`src/rtl/player_move.sv`:
```
// Player movement controller: validates one-hot direction strobes against the wall map, then moves the player.
// Latency: key sampled at E0, new position and update/bump pulse at E1, level-up pulse at E2.
// Backpressure: none; keys arriving in CHECK, MOVE or GOAL are dropped, and a load discards any in-flight move.
module player_move #(
  parameter int ROW    = 15,
  parameter int COLUME = 20
) (
  input  logic                    i_Clk,
  input  logic                    i_Rst,
  input  logic [3:0]              i_Direction,
  input  logic                    i_fKey,
  input  logic                    i_fRunning,
  input  logic                    i_fLoad,
  input  logic [ROW*COLUME-1:0]   i_Map,
  input  logic [6:0]              i_StartX,
  input  logic [5:0]              i_StartY,
  input  logic [6:0]              i_GoalX,
  input  logic [5:0]              i_GoalY,
  output logic [6:0]              o_PosX,
  output logic [5:0]              o_PosY,
  output logic                    o_fUpdate,
  output logic                    o_fBump,
  output logic                    o_fLevelUp,
  output logic [9:0]              o_MoveCount
);

  typedef enum logic [1:0] {IDLE, CHECK, MOVE, GOAL} state_t;

  state_t state, state_nxt;

  logic [6:0]  pos_x, pos_x_nxt, tgt_x, tgt_x_nxt;
  logic [5:0]  pos_y, pos_y_nxt, tgt_y, tgt_y_nxt;
  logic        edge_q, edge_nxt;
  logic [9:0]  move_count, move_count_nxt;
  logic        update_nxt, bump_nxt, levelup_nxt;
  logic        update_q, bump_q, levelup_q;

  logic        dir_onehot;
  logic        key_ok;
  logic        dir_edge;
  logic [12:0] map_idx;
  logic [ROW*COLUME-1:0] map_shift;
  logic        wall;

  // A direction is valid only when exactly one bit is set.
  assign dir_onehot = (i_Direction != 4'd0) && ((i_Direction & (i_Direction - 4'd1)) == 4'd0);
  assign key_ok     = i_fKey && i_fRunning && dir_onehot;

  // Moving off the maze border is a bump; this also keeps the map index in range.
  assign dir_edge = (i_Direction[0] && (pos_y == 6'd0))              ||
                    (i_Direction[1] && (pos_y == 6'(ROW - 1)))       ||
                    (i_Direction[2] && (pos_x == 7'd0))              ||
                    (i_Direction[3] && (pos_x == 7'(COLUME - 1)));

  // Shift instead of a variable bit-select so the 13-bit index needs no resizing.
  assign map_idx   = 13'(tgt_y) * 13'(COLUME) + 13'(tgt_x);
  assign map_shift = i_Map >> map_idx;
  assign wall      = map_shift[0];

  // State register: reset beats load, load beats the FSM.
  always_ff @(posedge i_Clk) begin
    if (i_Rst)        state <= IDLE;
    else if (i_fLoad) state <= IDLE;
    else              state <= state_nxt;
  end

  // Next-state, datapath and pulse decisions.
  always_comb begin
    state_nxt      = state;
    tgt_x_nxt      = tgt_x;
    tgt_y_nxt      = tgt_y;
    edge_nxt       = edge_q;
    pos_x_nxt      = pos_x;
    pos_y_nxt      = pos_y;
    move_count_nxt = move_count;
    update_nxt     = 1'b0;
    bump_nxt       = 1'b0;
    levelup_nxt    = 1'b0;
    case (state)
      IDLE: begin
        if (key_ok) begin
          // On an edge the target stays on the current cell rather than wrapping.
          tgt_x_nxt = pos_x;
          tgt_y_nxt = pos_y;
          if (!dir_edge) begin
            if (i_Direction[0]) tgt_y_nxt = pos_y - 6'd1;
            if (i_Direction[1]) tgt_y_nxt = pos_y + 6'd1;
            if (i_Direction[2]) tgt_x_nxt = pos_x - 7'd1;
            if (i_Direction[3]) tgt_x_nxt = pos_x + 7'd1;
          end
          edge_nxt  = dir_edge;
          state_nxt = CHECK;
        end
      end
      CHECK: begin
        if (edge_q || wall) begin
          bump_nxt  = 1'b1;
          state_nxt = IDLE;
        end else begin
          pos_x_nxt  = tgt_x;
          pos_y_nxt  = tgt_y;
          update_nxt = 1'b1;
          if (move_count != 10'd1023) move_count_nxt = move_count + 10'd1;
          state_nxt  = MOVE;
        end
      end
      MOVE: begin
        if ((pos_x == i_GoalX) && (pos_y == i_GoalY)) begin
          levelup_nxt = 1'b1;
          state_nxt   = GOAL;
        end else begin
          state_nxt = IDLE;
        end
      end
      GOAL: state_nxt = GOAL;
      default: state_nxt = IDLE;
    endcase
  end

  // Datapath registers; a load restarts the level and suppresses any pulse.
  always_ff @(posedge i_Clk) begin
    if (i_Rst) begin
      pos_x      <= 7'd0;
      pos_y      <= 6'd0;
      tgt_x      <= 7'd0;
      tgt_y      <= 6'd0;
      edge_q     <= 1'b0;
      move_count <= 10'd0;
      update_q   <= 1'b0;
      bump_q     <= 1'b0;
      levelup_q  <= 1'b0;
    end else if (i_fLoad) begin
      pos_x      <= i_StartX;
      pos_y      <= i_StartY;
      tgt_x      <= i_StartX;
      tgt_y      <= i_StartY;
      edge_q     <= 1'b0;
      move_count <= 10'd0;
      update_q   <= 1'b0;
      bump_q     <= 1'b0;
      levelup_q  <= 1'b0;
    end else begin
      pos_x      <= pos_x_nxt;
      pos_y      <= pos_y_nxt;
      tgt_x      <= tgt_x_nxt;
      tgt_y      <= tgt_y_nxt;
      edge_q     <= edge_nxt;
      move_count <= move_count_nxt;
      update_q   <= update_nxt;
      bump_q     <= bump_nxt;
      levelup_q  <= levelup_nxt;
    end
  end

  assign o_PosX      = pos_x;
  assign o_PosY      = pos_y;
  assign o_MoveCount = move_count;
  assign o_fUpdate   = update_q;
  assign o_fBump     = bump_q;
  assign o_fLevelUp  = levelup_q;

endmodule

```
`config.mk`:
```
export PLATFORM = ihp-sg13g2
export DESIGN_NAME = player_move
export DESIGN_NICKNAME = d
export VERILOG_FILES = /design/src/rtl/player_move.sv
export SDC_FILE = /design/constraint.sdc
export NUM_CORES = 1
export LEC_CHECK = 0
export BUFFER_PORTS_ARGS = -buffer_cell sg13g2_buf_2
export CORE_ASPECT_RATIO = 1.25
export CORE_MARGIN = 30
export CORE_UTILIZATION = 40
export CTS_BUF_LIST = sg13g2_buf_2
export CTS_CLUSTER_SIZE = 6
export DETAILED_ROUTE_END_ITERATION = 12
export MAX_ROUTING_LAYER = Metal4
export PLACE_DENSITY = 0.7
export SLEW_MARGIN = 20
export SYNTH_ARGS = -nofsm -noshare
export SYNTH_HDL_FRONTEND = slang
export SYNTH_SLANG_ARGS = --single-unit
```
`constraint.sdc`:
```
create_clock -name i_Clk -period 5.95 [get_ports i_Clk]
set_input_delay 0.8925 -clock i_Clk [delete_from_list [all_inputs] [get_ports i_Clk]]
set_output_delay 0.8925 -clock i_Clk [all_outputs]
set_load 0.05 [all_outputs]
```
==> flow_metrics.env, run 1 <==
export IMPL_well_tap_count=0
export IMPL_most_area_hungry_cell_type_in_the_yosys_netlist="sg13g2_mux4_1"
export IMPL_finalNonFillerCells=1096
export IMPL_post_route_period_util=0.5615
export IMPL_layout_fillers=1568
export IMPL_grt_antenna_before_repair=0
export IMPL_rows=48
export IMPL_final_net_count=1427
export IMPL_routed_via_count=6557
export IMPL_clk_pin_slew_worst_paths_ns=0.08
export IMPL_vias_per_cell=5.983
export IMPL_cts_repair_timing_setup_buffer_count=0
export IMPL_floorplan_die_width_um=206.0
export IMPL_syn_inst=690
export IMPL_ys_seq_area_frac=0.1931
export IMPL_die_h_um=242.5
export IMPL_cts_num_sinks=42
export IMPL_globalRouteOverflowTotal=0
export IMPL_number_of_pins_exceeding_their_max_slew_limit_in_the_final_report=0
export IMPL_antenna_left=0
export IMPL_cp_data_arrival_time_ns=3.46
export IMPL_wl_um=39740
export IMPL_synth_cells_most_frequent="sg13g2_nor2_1, sg13g2_mux4_1, sg13g2_a21oi_1"
export IMPL_detailroute_wirelength_metal4_um=1105
export IMPL_place_congestion=0.8774
export IMPL_ys_seq_elements=42
export IMPL_holdBufCountCts=0
export IMPL_post_synth_main_area_contributors="sg13g2_mux4_1, sg13g2_dfrbpq_1, sg13g2_nor2_1, sg13g2_mux2_1, sg13g2_a21oi_1"
export IMPL_coreArea_um2=26390
export IMPL_drt_iter0_drc=381
export IMPL_clock_tree_htree_level_count=3
export IMPL_synthDistinctLibCells=35
export IMPL_areaGrowthSynthToFinish_pct=30.72
export IMPL_grt_first_pass_wirelength_um=55300
export IMPL_highest_layer="Metal4"
export IMPL_drv_max_cap_violation_count=0
export IMPL_ys_dominant_reg_cell="sg13g2_dfrbpq_1"
export IMPL_startpoint_type="flip-flop"
export IMPL_worst_setup_path_end_kind="flip-flop"
export IMPL_grt_start_max_net_pins=9
export IMPL_buffer_ports_inserted=360
export IMPL_routedWlPerCell_um=36.26
export IMPL_worst_pin_slew_ns=0.4861
export IMPL_cts_buffers_inserted=9
export IMPL_yosys_area_top_type_share=0.2539
export IMPL_finalSetupTns_ns=0
export IMPL_final_critical_path_setup_slack_ns=2.609
export IMPL_post_cts_gate_resize_count=0
export IMPL_antennaDiodeCount=0
export IMPL_io_pins=361
export IMPL_period_needed_ns=3.341
export IMPL_grt_use_total=0.1421
export IMPL_min_path_type="flip-flop to flip-flop"
export IMPL_detailedPlacementHpwl_um=35430
export IMPL_timing_worst_setup_path_type="flip-flop to flip-flop"
export IMPL_yosysWarningCount=1
export IMPL_post_place_ws_ns=2.655
export IMPL_max_clock_freq_ghz=0.2993
export IMPL_maxSlewHeadroom=0.8061
export IMPL_drc=0
export IMPL_placedCellCount=1081
export IMPL_final_util=0.5278
export IMPL_synth_area_per_cell_um2=15.44
export IMPL_netlist_area_um2=10660
export IMPL_pwr_cell_area_nw_per_um2=65.15
export IMPL_synth_most_common_cell="sg13g2_nor2_1"
export IMPL_metal3_length_um=21430
export IMPL_grt_pass1_vias=6821
export IMPL_area_of_combinational_cells_with_multiple_inputs_um2=7495
export IMPL_drt_pass1_iter_count=4
export IMPL_clkLatencyLatePin_ns=0.26
export IMPL_tritoncts="built"
export IMPL_ctsRootBufferMaster="sg13g2_buf_2"
export IMPL_seq_area_um2=2058
export IMPL_fin_worst_skew_ns=0.01447
export IMPL_initial_core_utilization=0.4038
export IMPL_power_leakage_nw=851.7
export IMPL_worst_path_max_fanout=8
export IMPL_fanout_violations=0
export IMPL_floorplan_die_area_um2=49950
export IMPL_result_of_the_run="finished, final reports clean"
export IMPL_rsz0062_at_grt="no"
export IMPL_setup_viol_count_final=0
export IMPL_power_ir_vdd_worst_uv=1273
export IMPL_wl_metal2_um=17200
export IMPL_layout_drive_gt1_share=0.3394
export IMPL_clockBufferDepth=2
export IMPL_worstPathRequired_ns=6.07
export IMPL_hold_viol=0
logic make-up (layout without fill, tap and decap cells):
| logic type | count (synthesis) | count (layout) | share of synthesized area |
|---|---|---|---|
| XOR/XNOR | 44 | 44 | 0.05994 |
| other | 1 | 42 | 0.0006811 |
| AND/OR/NAND/NOR | 257 | 257 | 0.2117 |
| buffers and inverters | 113 | 478 | 0.1028 |
| flip-flops | 42 | 42 | 0.1931 |
| multiplexers | 101 | 101 | 0.3050 |
| AO/OA/AOI/OAI | 132 | 132 | 0.1268 |
layer usage:
layer,vias to the layer above,GRT usage
Metal2,3006,0.2189
Metal3,161,0.1929
Metal5,-,-
Metal1,3390,-
Metal4,0,0.0006183
area by class of cell:
type                            count  share of cell area
Multi-Input combinational cell    534              0.5381
Timing Repair Buffer              431              0.2715
Sequential cell                    42              0.1477
Tie cell                           42             0.02188
Inverter                           32             0.01264
Clock buffer                        9            0.005862
Clock inverter                      6            0.002345
worst max-delay path, cell delays in order (launching register included):
cell	delay [ns]
sg13g2_dfrbpq_1	0.29
sg13g2_xnor2_1	0.30
sg13g2_buf_1	0.28
sg13g2_buf_1	0.22
sg13g2_buf_1	0.24
sg13g2_mux4_1	0.19
sg13g2_mux2_1	0.13
sg13g2_mux4_1	0.19
sg13g2_or2_1	0.11
sg13g2_o21ai_1	0.04
sg13g2_a221oi_1	0.14
sg13g2_nand2b_2	0.17
sg13g2_nor3_2	0.22
sg13g2_buf_1	0.22
sg13g2_buf_1	0.19
sg13g2_nand3_1	0.11
sg13g2_a221oi_1	0.15
cells in the final DEF (no fill, tap or decap), types with 22 or more instances in the layout:
master	instances
sg13g2_a21oi_1	56
sg13g2_a221oi_1	22
sg13g2_buf_1	71
sg13g2_buf_2	369
sg13g2_dfrbpq_1	42
sg13g2_inv_1	37
sg13g2_mux2_1	30
sg13g2_mux4_1	71
sg13g2_nand2_1	43
sg13g2_nor2_1	76
sg13g2_o21ai_1	42
sg13g2_tiehi	42
sg13g2_xor2_1	24
worst paths after layout:
path,start,endpoint,slack (ns),depth (start not counted)
worst max-delay path,tgt_x[2]$_SDFFE_PP0P_,o_MoveCount[7]$_SDFFE_PP0P_,2.61,16
worst min register to register,o_MoveCount[7]$_SDFFE_PP0P_,o_MoveCount[7]$_SDFFE_PP0P_,0.33,2
worst max register to register,tgt_x[2]$_SDFFE_PP0P_,o_MoveCount[7]$_SDFFE_PP0P_,2.61,16
worst min-delay path,o_MoveCount[7]$_SDFFE_PP0P_,o_MoveCount[7]$_SDFFE_PP0P_,0.33,2
report_power, final:
| part | switching, mW | total (mW) | internal (mW) |
|---|---|---|---|
| sequential | 0.0115 | 0.402 | 0.391 |
| combinational | 0.185 | 0.407 | 0.222 |
| clock | 0.0644 | 0.0980 | 0.0330 |
| total | 0.261 | 0.908 | 0.646 |
through the flow:
stage / cell area [um2] / hold slack, ns / total power, mW
6_report: 13930 / 0.3318 / 0.9075
5_1_grt: 13930 / 0.3606 / 0.9530
4_1_cts: 13930 / 0.3340 / 0.9085
3_5_place_dp: 13810 / 0.3072 / 0.8126
3_3_place_gp: 13810 / 0.3030 / 0.8077
2_1_floorplan: 10950 / 0.2811 / 0.6936
state kept, by name, indices dropped and copies added, names as in the netlist:
signal,cells
edge_q,1
o_MoveCount,10
o_PosX,7
o_PosY,6
o_fBump,1
o_fLevelUp,1
o_fUpdate,1
state,2
tgt_x,7
tgt_y,6
Note: power is estimated with default switching activity, not from simulation.
==> inputs of run 2 (changes only) <==
==> constraint.sdc (replaced) <==
create_clock -name i_Clk -period 3.1 [get_ports i_Clk]
set_input_delay 0.465 -clock i_Clk [delete_from_list [all_inputs] [get_ports i_Clk]]
set_output_delay 0.465 -clock i_Clk [all_outputs]
set_load 0.05 [all_outputs]
==> run 2 against run 1 <==
Compared with the run above:
- combinational power grew 97%
- maximum frequency grew 18%
- sequential share of layout area shrank 0.18 points
- die area is the same
- largest cell class unchanged
==> flow_metrics.env, run 2 (same netlist as run 1, synthesis figures left out) <==
export IMPL_result_of_the_run="finished, final reports clean"
export IMPL_grt_antenna_before_repair=0
export IMPL_critical_path_reg2reg_startpoint="tgt_y[1]$_SDFFE_PP0P_"
export IMPL_wl_um=39390
export IMPL_commonest_non_fill_non_tap_cells_in_the_layout="sg13g2_buf_2, sg13g2_nor2_1, sg13g2_mux4_1, sg13g2_buf_1, sg13g2_a21oi_1"
export IMPL_setup_viol_count_final=0
export IMPL_number_of_pins_exceeding_their_max_slew_limit_in_the_final_report=0
export IMPL_die_h_um=242.5
export IMPL_worst_setup_path_startpoint="tgt_y[1]$_SDFFE_PP0P_"
export IMPL_place_congestion=0.8997
export IMPL_holdBufCountCts=0
export IMPL_clkLatencyLatePin_ns=0.27
export IMPL_cp_data_arrival_time_ns=3.00
export IMPL_vias_per_cell=5.933
export IMPL_fin_worst_skew_ns=0.01383
export IMPL_cts_buffers_inserted=9
export IMPL_ctsRootBufferMaster="sg13g2_buf_2"
export IMPL_routedWlPerCell_um=35.58
export IMPL_drv_max_cap_violation_count=0
export IMPL_drt_iter0_drc=398
export IMPL_power_leakage_nw=845.2
export IMPL_hold_viol=0
export IMPL_startpoint_type="flip-flop"
export IMPL_max_clock_freq_ghz=0.3524
export IMPL_cts_repair_timing_setup_buffer_count=0
export IMPL_hold_depth=1
export IMPL_worst_pin_slew_ns=0.4751
export IMPL_worstPathRequired_ns=3.26
export IMPL_final_net_count=1438
export IMPL_grt_first_pass_wirelength_um=54980
export IMPL_buffer_ports_inserted=360
export IMPL_routed_via_count=6568
export IMPL_grt_pass1_vias=6902
export IMPL_groute_layer_metal4_usage=0.001766
export IMPL_post_route_period_util=0.9153
export IMPL_antenna_left=0
export IMPL_period_needed_ns=2.838
export IMPL_rsz0062_at_grt="no"
export IMPL_clock_tree_htree_level_count=3
export IMPL_timing_worst_setup_path_type="flip-flop to flip-flop"
export IMPL_final_util=0.5342
export IMPL_timing_hold_ws_ns=0.3313
export IMPL_coreArea_um2=26390
export IMPL_areaGrowthSynthToFinish_pct=32.30
export IMPL_drc=0
export IMPL_tritoncts="built"
export IMPL_floorplan_die_area_um2=49950
export IMPL_layout_drive_gt1_share=0.3460
export IMPL_io_pins=361
export IMPL_pwr_cell_area_nw_per_um2=124.9
export IMPL_clockBufferDepth=2
export IMPL_fanout_violations=0
export IMPL_layout_commonest_cell="sg13g2_buf_2"
export IMPL_min_path_type="flip-flop to flip-flop"
export IMPL_grt_use_total=0.1413
export IMPL_well_tap_count=0
export IMPL_ff2ff_path_depth=16
export IMPL_cts_num_sinks=42
export IMPL_grt_metal3_usage=0.1901
export IMPL_floorplan_die_width_um=206.0
export IMPL_initial_core_utilization=0.4038
export IMPL_largest_register_ffs=10
export IMPL_power_ir_vdd_worst_uv=2344
export IMPL_finalSetupTns_ns=0
export IMPL_regToRegSetupSlack_ns=0.26
export IMPL_post_cts_gate_resize_count=0
export IMPL_worst_path_max_fanout=8
export IMPL_hold_path_startpoint="state[1]$_SDFFE_PP0P_"
export IMPL_global_route_layer_with_the_greatest_usage="Metal2"
export IMPL_drt_pass1_iter_count=5
export IMPL_clk_pin_slew_worst_paths_ns=0.08
export IMPL_worst_setup_path_end_kind="flip-flop"
export IMPL_maxSlewHeadroom=0.8105
export IMPL_metal2_track_usage_gr=0.2184
export IMPL_detailedPlacementHpwl_um=35420
export IMPL_globalRouteOverflowTotal=0
export IMPL_antennaDiodeCount=0
export IMPL_grt_start_max_net_pins=9
export IMPL_rows=48
run 2: changes by cell type in the layout (fill, tap and decap cells not counted):
cell	delta
sg13g2_buf_4	+2
sg13g2_buf_2	+5
sg13g2_buf_8	+4
run 2: worst paths after layout:
kind                                  to
max reg2reg  o_MoveCount[8]$_SDFFE_PP0P_
min reg2reg           o_fBump$_SDFF_PP0_
min                   o_fBump$_SDFF_PP0_
max          o_MoveCount[8]$_SDFFE_PP0P_
run 2: layout make-up:
| class | count | area (um2) |
|---|---|---|
| sequential | 42 | 2058 |
| clock inverter | 6 | 32.66 |
| tie | 42 | 304.8 |
| clock buffer | 9 | 81.65 |
| timing repair buffer | 442 | 3950 |
| multi-input combinational | 534 | 7495 |
| fill | 1566 | 12290 |
| inverter | 32 | 176.0 |
run 2: worst max-delay path: stages (launching register included):
cell and delay (ns):
sg13g2_dfrbpq_1 0.28, sg13g2_xor2_1 0.29, sg13g2_xnor2_1 0.15, sg13g2_buf_4 0.17
sg13g2_buf_1 0.20, sg13g2_buf_1 0.19, sg13g2_a221oi_1 0.12, sg13g2_o21ai_1 0.11
sg13g2_nand4_1 0.13, sg13g2_nand4_1 0.08, sg13g2_a221oi_1 0.12, sg13g2_nand2b_2 0.17
sg13g2_nor3_2 0.17, sg13g2_buf_1 0.20, sg13g2_buf_1 0.14, sg13g2_and4_1 0.17
sg13g2_nor3_1 0.04
run 2: metal layers:
| layer | vias to the layer above | routed length [um] |
|---|---|---|
| Metal1 | 3419 | - |
| Metal2 | 2981 | 17170 |
| Metal3 | 168 | 21090 |
| Metal4 | 0 | 1122 |
| Metal5 | - | 0 |
run 2: power breakdown:
group | internal (mW) | switching, mW
logic | 0.443 | 0.356
registers | 0.750 | 0.0232
clock network | 0.0632 | 0.123
total | 1.26 | 0.503
run 2: metrics by stage:
stage               cell area [um2]  instances  power [mW]  setup slack (ns)
finish                        14100       1107       1.760            0.2624
global placement              13980       1092       1.572            0.3188
floorplan                     10950        731       1.331            0.8503
global route                  14100       1107       1.852          0.005438
detailed placement            13980       1092       1.580            0.2968
CTS                           14100       1107       1.763            0.2752
==> inputs of run 3 (changes only) <==
--- a/config.mk
+++ b/config.mk
@@ -12,7 +12,6 @@
 export CTS_BUF_LIST = sg13g2_buf_2
 export CTS_CLUSTER_SIZE = 6
 export DETAILED_ROUTE_END_ITERATION = 12
-export MAX_ROUTING_LAYER = Metal4
 export PLACE_DENSITY = 0.7
 export SLEW_MARGIN = 20
 export SYNTH_ARGS = -nofsm -noshare
==> run 3 against run 2 <==
Compared with the run above:
- global-route usage down 3.9 points
- combinational power about the same
- total power grew 0.21%
- hold slack gained 0.0015 ns
- die area unchanged
- non-clock buffer count unchanged
- core utilization did not move
- largest cell class unchanged
==> flow_metrics.env, run 3 (same netlist as run 1, synthesis figures left out) <==
export IMPL_cts_repair_timing_setup_buffer_count=0
export IMPL_drt_pass1_iter_count=5
export IMPL_worst_setup_path_end_kind="flip-flop"
export IMPL_startpoint_type="flip-flop"
export IMPL_timing_worst_setup_path_type="flip-flop to flip-flop"
export IMPL_global_route_layer_with_the_greatest_usage="Metal2"
export IMPL_maxSlewHeadroom=0.8096
export IMPL_floorplan_die_width_um=206.0
export IMPL_io_pins=361
export IMPL_power_total_mw=1.764
export IMPL_critPathSlowestCell="sg13g2_xor2_1"
export IMPL_grt_use_total=0.1022
export IMPL_worst_path_max_fanout=8
export IMPL_hold_viol=0
export IMPL_worst_pin_slew_ns=0.4775
export IMPL_drt_iter0_drc=403
export IMPL_drv_max_cap_violation_count=0
export IMPL_clock_tree_htree_level_count=3
export IMPL_layout_drive_gt1_share=0.3460
export IMPL_areaGrowthSynthToFinish_pct=32.30
export IMPL_power_ir_vdd_worst_uv=2359
export IMPL_floorplan_die_area_um2=49950
export IMPL_vias_per_cell=5.949
export IMPL_number_of_pins_exceeding_their_max_slew_limit_in_the_final_report=0
export IMPL_clkLatencyLatePin_ns=0.28
export IMPL_cts_num_sinks=42
export IMPL_well_tap_count=0
export IMPL_globalRouteOverflowTotal=0
export IMPL_grt_first_pass_wirelength_um=54890
export IMPL_cts_buffers_inserted=9
export IMPL_post_route_period_util=0.9238
export IMPL_cp_data_arrival_time_ns=3.03
export IMPL_min_path_type="flip-flop to flip-flop"
export IMPL_tritoncts="built"
export IMPL_die_h_um=242.5
export IMPL_largest_register_ffs=10
export IMPL_holdBufCountCts=0
export IMPL_grt_pass1_vias=6853
export IMPL_grt_start_max_net_pins=9
export IMPL_clk_pin_slew_worst_paths_ns=0.08
export IMPL_buffer_ports_inserted=360
export IMPL_antennaDiodeCount=0
export IMPL_finalSetupTns_ns=0
export IMPL_setup_viol_count_final=0
export IMPL_grt_antenna_before_repair=0
export IMPL_power_leakage_nw=845.2
export IMPL_metal2_track_usage_gr=0.2195
export IMPL_grt_metal3_usage=0.1900
export IMPL_routedWlPerCell_um=35.66
export IMPL_fanout_violations=0
export IMPL_cpMostUsedCell="sg13g2_buf_1"
export IMPL_cpPeakStageDelay_ns=0.29
export IMPL_period_needed_ns=2.864
export IMPL_critical_path_top_delay_family="buffers and inverters"
export IMPL_ctsRootBufferMaster="sg13g2_buf_2"
export IMPL_initial_core_utilization=0.4038
export IMPL_routed_via_count=6585
export IMPL_detailedPlacementHpwl_um=35420
export IMPL_clockBufferDepth=2
export IMPL_coreArea_um2=26390
export IMPL_place_congestion=0.7055
export IMPL_worstPathRequired_ns=3.27
export IMPL_post_cts_gate_resize_count=0
export IMPL_rows=48
export IMPL_groute_layer_metal4_usage=0.001413
export IMPL_drc=0
export IMPL_antenna_left=0
export IMPL_wl_um=39480
export IMPL_max_clock_freq_ghz=0.3492
export IMPL_rsz0062_at_grt="no"
export IMPL_layout_commonest_cell="sg13g2_buf_2"
export IMPL_commonest_non_fill_non_tap_cells_in_the_layout="sg13g2_buf_2, sg13g2_nor2_1, sg13g2_mux4_1, sg13g2_buf_1, sg13g2_a21oi_1"
export IMPL_fin_worst_skew_ns=0.01607
export IMPL_pwr_cell_area_nw_per_um2=125.1
export IMPL_crit_buf_inv=5
export IMPL_list_of_cells_traversed_by_the_critical_path="xor2_1 -> xnor2_1 -> buf_4 -> buf_1 -> buf_1 -> a221oi_1 -> o21ai_1 -> nand4_1 -> nand4_1 -> a221oi_1 -> nand2b_2 -> nor3_2 -> buf_1 -> buf_1 -> and4_1 -> nor3_1"
export IMPL_timing_hold_ws_ns=0.3328
export IMPL_result_of_the_run="finished, final reports clean"
export IMPL_final_net_count=1438
## run 3: metrics by stage
stage	worst slack [ns]	util	instances	instance area, um2
floorplan	0.8503	-	731	10950
global placement	0.3188	0.5299	1092	13980
detailed placement	0.2968	0.5299	1092	13980
CTS	0.2752	0.5342	1107	14100
global route	0.009109	0.5342	1107	14100
finish	0.2362	0.5342	1107	14100
## run 3: power by group
| group | internal (mW) | switching [mW] |
|---|---|---|
| Clock | 0.0632 | 0.126 |
| Combinational | 0.444 | 0.357 |
| Sequential | 0.750 | 0.0235 |
| Total | 1.26 | 0.507 |
## run 3: path summary, 6_finish.rpt
kind / from / end / slack (ns) / cells past startpoint
setup reg to reg: tgt_y[1]$_SDFFE_PP0P_ / o_MoveCount[8]$_SDFFE_PP0P_ / 0.24 / 16
hold reg to reg: state[1]$_SDFFE_PP0P_ / o_fBump$_SDFF_PP0_ / 0.33 / 1
hold / removal: state[1]$_SDFFE_PP0P_ / o_fBump$_SDFF_PP0_ / 0.33 / 1
setup / recovery: tgt_y[1]$_SDFFE_PP0P_ / o_MoveCount[8]$_SDFFE_PP0P_ / 0.24 / 16
## run 3: routing by layer
| metal | up-vias | wire (um) | share of wire |
|---|---|---|---|
| Metal1 | 3419 | - | - |
| Metal3 | 169 | 21110 | 0.53 |
| Metal4 | 0 | 1028 | 0.026 |
| Metal5 | - | 0 | 0 |
| Metal2 | 2997 | 17350 | 0.44 |
## run 3: cell type report
class	count	area, um2
Multi-Input combinational cell	534	7495
Clock buffer	9	81.65
Tie cell	42	304.8
Inverter	32	176.0
Sequential cell	42	2058
Timing Repair Buffer	442	3950
Fill cell	1566	12290
Clock inverter	6	32.66
## run 3: worst reg2reg max path, stage by stage, from the launching register on
cell and delay [ns]:
sg13g2_dfrbpq_1 0.28, sg13g2_xor2_1 0.29, sg13g2_xnor2_1 0.15, sg13g2_buf_4 0.17
sg13g2_buf_1 0.20, sg13g2_buf_1 0.19, sg13g2_a221oi_1 0.12, sg13g2_o21ai_1 0.11
sg13g2_nand4_1 0.14, sg13g2_nand4_1 0.08, sg13g2_a221oi_1 0.12, sg13g2_nand2b_2 0.17
sg13g2_nor3_2 0.17, sg13g2_buf_1 0.20, sg13g2_buf_1 0.14, sg13g2_and4_1 0.17
sg13g2_nor3_1 0.04
